[src/rtl/pipelined_mult_unit.sv]
// Purpose : fully pipelined signed/unsigned WIDTH x WIDTH multiplier producing the HI/LO product with a per-operation rd tag.
// Latency : STAGES cycles from issue to o_valid, including the issue cycle; one issue per cycle.
// Backpres: i_stall freezes every stage and drops the issue; i_flush kills all in-flight ops and the issue.
//
// Optional feature macro: MULT_OVF_EN (registered o_ovf flag). When undefined, o_ovf is tied low.
//
// Ports:
//   i_clk, i_rst           clock, synchronous active-high reset
//   i_valid/i_signed       issue request, operand signedness
//   i_a, i_b, i_rd         operands and destination tag
//   i_stall, i_flush       hold all stages / kill all stages
//   o_valid, o_hi, o_lo    final-stage result (product upper / lower half)
//   o_rd                   final-stage tag (0 when empty)
//   o_busy                 any stage occupied
//   o_stage_valid/_rd      per-stage valid and tag for hazard detection
//   o_ovf                  product does not fit in WIDTH bits
module pipelined_mult_unit #(
    parameter int WIDTH  = 32,
    parameter int STAGES = 4,
    parameter int RD_W   = 5
) (
    input  logic                   i_clk,
    input  logic                   i_rst,
    input  logic                   i_valid,
    input  logic                   i_signed,
    input  logic [WIDTH-1:0]       i_a,
    input  logic [WIDTH-1:0]       i_b,
    input  logic [RD_W-1:0]        i_rd,
    input  logic                   i_stall,
    input  logic                   i_flush,
    output logic                   o_valid,
    output logic [WIDTH-1:0]       o_hi,
    output logic [WIDTH-1:0]       o_lo,
    output logic [RD_W-1:0]        o_rd,
    output logic                   o_busy,
    output logic [STAGES-1:0]      o_stage_valid,
    output logic [STAGES*RD_W-1:0] o_stage_rd,
    output logic                   o_ovf
);

    localparam int PW = 2 * WIDTH;

    logic [PW-1:0]   prod_q [STAGES];
    logic [RD_W-1:0] rd_q   [STAGES];
    logic [STAGES-1:0] vld_q;

    logic          issue;
    logic [PW-1:0] ext_a;
    logic [PW-1:0] ext_b;
    logic [PW-1:0] prod_full;

    assign issue = i_valid & ~i_stall & ~i_flush;

    // Extending both operands to the full product width lets one unsigned
    // multiply serve both modes: the low 2*WIDTH bits of a two's-complement
    // product are identical to those of the modular unsigned product.
    assign ext_a     = i_signed ? {{WIDTH{i_a[WIDTH-1]}}, i_a} : {{WIDTH{1'b0}}, i_a};
    assign ext_b     = i_signed ? {{WIDTH{i_b[WIDTH-1]}}, i_b} : {{WIDTH{1'b0}}, i_b};
    assign prod_full = ext_a * ext_b;

    always_ff @(posedge i_clk) begin
        if (i_rst) begin
            vld_q <= '0;
            for (int k = 0; k < STAGES; k++) begin
                prod_q[k] <= '0;
                rd_q[k]   <= '0;
            end
        end else if (i_flush) begin
            // Products are left as-is; valid and tag are what the core observes.
            vld_q <= '0;
            for (int k = 0; k < STAGES; k++) begin
                rd_q[k] <= '0;
            end
        end else if (!i_stall) begin
            vld_q[0]  <= issue;
            rd_q[0]   <= issue ? i_rd : '0;
            prod_q[0] <= issue ? prod_full : '0;
            for (int k = 1; k < STAGES; k++) begin
                vld_q[k]  <= vld_q[k-1];
                rd_q[k]   <= rd_q[k-1];
                prod_q[k] <= prod_q[k-1];
            end
        end
    end

`ifdef MULT_OVF_EN
    logic [STAGES-1:0] ovf_q;
    logic              ovf_new;

    // Signed: HI must be a pure sign extension of LO's MSB.
    // Unsigned: HI must be zero.
    assign ovf_new = i_signed ? (prod_full[PW-1:WIDTH] != {WIDTH{prod_full[WIDTH-1]}})
                              : (prod_full[PW-1:WIDTH] != '0);

    always_ff @(posedge i_clk) begin
        if (i_rst || i_flush) begin
            ovf_q <= '0;
        end else if (!i_stall) begin
            ovf_q[0] <= issue & ovf_new;
            for (int k = 1; k < STAGES; k++) begin
                ovf_q[k] <= ovf_q[k-1];
            end
        end
    end

    assign o_ovf = ovf_q[STAGES-1];
`else
    assign o_ovf = 1'b0;
`endif

    assign o_valid       = vld_q[STAGES-1];
    assign o_hi          = prod_q[STAGES-1][PW-1:WIDTH];
    assign o_lo          = prod_q[STAGES-1][WIDTH-1:0];
    assign o_rd          = rd_q[STAGES-1];
    assign o_busy        = |vld_q;
    assign o_stage_valid = vld_q;

    for (genvar g = 0; g < STAGES; g++) begin : g_stage_rd
        assign o_stage_rd[g*RD_W +: RD_W] = rd_q[g];
    end

endmodule

[config.mk]
export PLATFORM = asap7
export DESIGN_NAME = pipelined_mult_unit
export DESIGN_NICKNAME = d
export VERILOG_FILES = /design/src/rtl/pipelined_mult_unit.sv
export SDC_FILE = /design/constraint.sdc
export NUM_CORES = 2
export LEC_CHECK = 0
export ABC_AREA = 1
export BUFFER_PORTS_ARGS = -buffer_cell BUFx2_ASAP7_75t_R
export CAP_MARGIN = 15
export CELL_PAD_IN_SITES_DETAIL_PLACEMENT = 0
export CELL_PAD_IN_SITES_GLOBAL_PLACEMENT = 1
export CORE_MARGIN = 1.2
export CORE_UTILIZATION = 35
export CORNER = TC
export DETAILED_ROUTE_END_ITERATION = 8
export GPL_TIMING_DRIVEN = 1
export PLACE_DENSITY_LB_ADDON = 0.1
export SYNTH_ARGS = -nofsm -noshare
export SYNTH_HDL_FRONTEND = slang
export SYNTH_SLANG_ARGS = --single-unit
[constraint.sdc]
# times in ps, capacitances in fF
create_clock -name i_clk -period 3640 [get_ports i_clk]
set_input_delay 364 -clock i_clk [delete_from_list [all_inputs] [get_ports i_clk]]
set_output_delay 364 -clock i_clk [all_outputs]
set_load 0.5 [all_outputs]
==> results.yml <==
run_status:
  status: "complete, no violations"
timing:
  fin_crit_sh_pct: 50.9
  tns_ps: 0
  period_needed_ps: 1852
  slew_headroom_pct: 0.717
  rsz0062_at_grt: "false"
  hold_violations: 0
  max_freq_mhz: 540
  setup_viol: 0
  worstMarginPinSlew_ps: 318
  drv_slew: 0
  skew_ps: 9.54
critical_path:
  cp-end-kind: "register"
  crit_buf_inv: 10
  critPathTopFamily: "adder cells"
  cp_slowest_cell: "FAx1"
  critPathMaxStageDelay_ps: 163
  critPathLaunchType: "input port"
  crit_fanout: 26
  required_ps: 3698
  path_class: "input port to register"
  cpMostUsedCell: "FAx1"
  r2r-end: "rd_q[2][1]"
  cp_data_arrival_time_ps: 1910
  worstRegToRegCells: 3
  r2r_slack_ps: 3514
  rr_startpoint: "rd_q[1][1]"
synth:
  ys_seq_area_share_pct: 10.1
  synth_flop_cell: "DFFHQNx1"
  postSynthCellCount: 7472
  synthArstFlopShare_pct: 0
  avgSynthCellArea_um2: 0.108
  synthesis.area_um2: 810
  synth_seq_cells: 280
  synth_warnings: 1
  synth.net_count: 8783
  ys_types: 41
finish:
  layout_commonest_cell: "INVx1"
  n_fill_cell: 12374
  layout_common_cells: "2490 x INVx1, 1236 x FAx1, 1129 x AND2x2"
  fin_nets: 8628
  layout-drive-gt1-share_pct: 29.2
  finish.instance_area_um2: 819
  area_delta_synth_final_pct: 1.18
  layout.cells.non_filler: 7767
  diodes: 0
global_route:
  grt_max_degree: 194
  grt_pass1_vias: 50823
  grt_pass1_wl_mm: 33.4
  grt_usage_pct: 10.8
  grt_overflow: 0
clock_tree:
  cts.htree.levels: 1
  clk_latency_ps: 78
  cts_tree: "built"
  cts_setup_buffers: 0
  root_buffer: "BUFx16f"
  cts.sinks: 280
  clockBufferDepth: 3
  cts_hold_buf: 0
  clkTransAtPathRegs_ps: 21
  cts_resized: 0
  cts_made_buffers: 15
drt:
  first_pass_iters: 5
  drc: 0
  drt_iter0_markers: 1492
  dr_total_vias: 54634
  avgViaCountPerCell: 7.03
  antenna_left: 0
  drt-total-wl_mm: 23.0
  wire_per_inst_um: 2.96
flow_run:
  cap_viol_max_count: 0
placed_design:
  portBuffers: 169
  dp.cells: 7741
  hpwl_mm: 19.2
  place_area_um2: 810
  gp_congestion: 0.644
floorplanning:
  core-area_um2: 2290
  die_y_um: 50.5
  die_x_um: 50.5
  fp-row-count: 177
  pin_count: 171
  initial_core_util_pct: 35.3
  die-area_um2: 2550
min_path:
  hp-class: "register to register"
  min_from: "prod_q[0][43]"
  whs_path_depth: 1
  holdPathEnd: "prod_q[0][43]"
[worst max path at each step]
| stage | depth (start not counted) | slack, ps | startpoint | end |
|---|---|---|---|---|
| floorplan | 30 | 1862 | i_a[31] | prod_q[0][60] |
| global placement | 33 | 1730 | i_signed | prod_q[0][56] |
| detailed placement | 33 | 1705 | i_signed | prod_q[0][56] |
| CTS | 33 | 1785 | i_signed | prod_q[0][60] |
| global route | 33 | 1713 | i_signed | prod_q[0][60] |
| finish | 33 | 1788 | i_signed | prod_q[0][60] |
[through the flow]
step                worst slack [ps]  hold slack, ps  utilization (%)
floorplan                       1862            51.2                -
global placement                1730            53.1             35.3
detailed placement              1705            53.9             35.3
CTS                             1785            54.4             35.7
global route                    1713            55.5             35.7
finish                          1788            54.2             35.7
[flip-flops by register name, indices dropped and copies added, names as in the netlist]
signal and cells:
prod_q 256, rd_q 20, o_stage_valid 4
[layer usage]
| layer | wire length [um] | vias to the layer above | share of wire (%) | global-route usage (%) |
|---|---|---|---|---|
| M1 | - | 18139 | - | - |
| M2 | 10400 | 33790 | 45 | 28.9 |
| M3 | 10400 | 2521 | 45 | 20.4 |
| M4 | 1850 | 182 | 8.1 | 2.59 |
| M5 | 272 | 2 | 1.2 | 0.769 |
| M6 | 1 | 0 | 0.0044 | 0 |
| M7 | 0 | - | 0 | 0 |
[Yosys cell counts, drive strengths merged, types with 9 or more instances]
cell type	count	area share [%]
INV	2498	14
FA	1236	31
AND2	1129	12
XOR2	553	11
BUF	408	3.8
DFFHQN	280	10
NOR2	258	2.8
AO32	255	3.7
AO21	189	2.0
NAND2	189	2.1
XNOR2	110	2.2
OAI21	68	0.98
AOI21	66	0.95
AND3	62	0.69
MAJ	52	0.84
NAND3	24	0.51
AO22	21	0.34
OA21	16	0.20
OAI22	16	0.29
NOR3	12	0.24
AO221	9	0.16
[cell type report]
class | instances | area [um^2] | share of cell area [%]
timing repair buffer | 236 | 19.1 | 2.33
inverter | 2498 | 109 | 13.4
tap | 443 | 12.9 | 1.58
clock buffer | 19 | 7.41 | 0.904
multi-input combinational | 4285 | 588 | 71.8
clock inverter | 5 | 0.642 | 0.0783
tie | 1 | 0.0437 | 0.00534
sequential | 280 | 81.6 | 9.97
[worst register-to-register path, delay by kind of cell, from the launching register on]
kind            cells  stage delay [ps]
compound gates      1               29
buf+inv             1               17
flops               1               49
simple gates        1               21
[cells by family after synthesis]
logic type	synth area share (%)
flops	10.1
simple gates	18.6
compound gates	8.85
other cells	0.00540
buf+inv	17.3
xor+xnor	13.1
fa+ha+maj	32.0
Power is left out: the tool's default activity adds up to more than one toggle a clock period on the data nets, which glitch-free logic cannot reach.
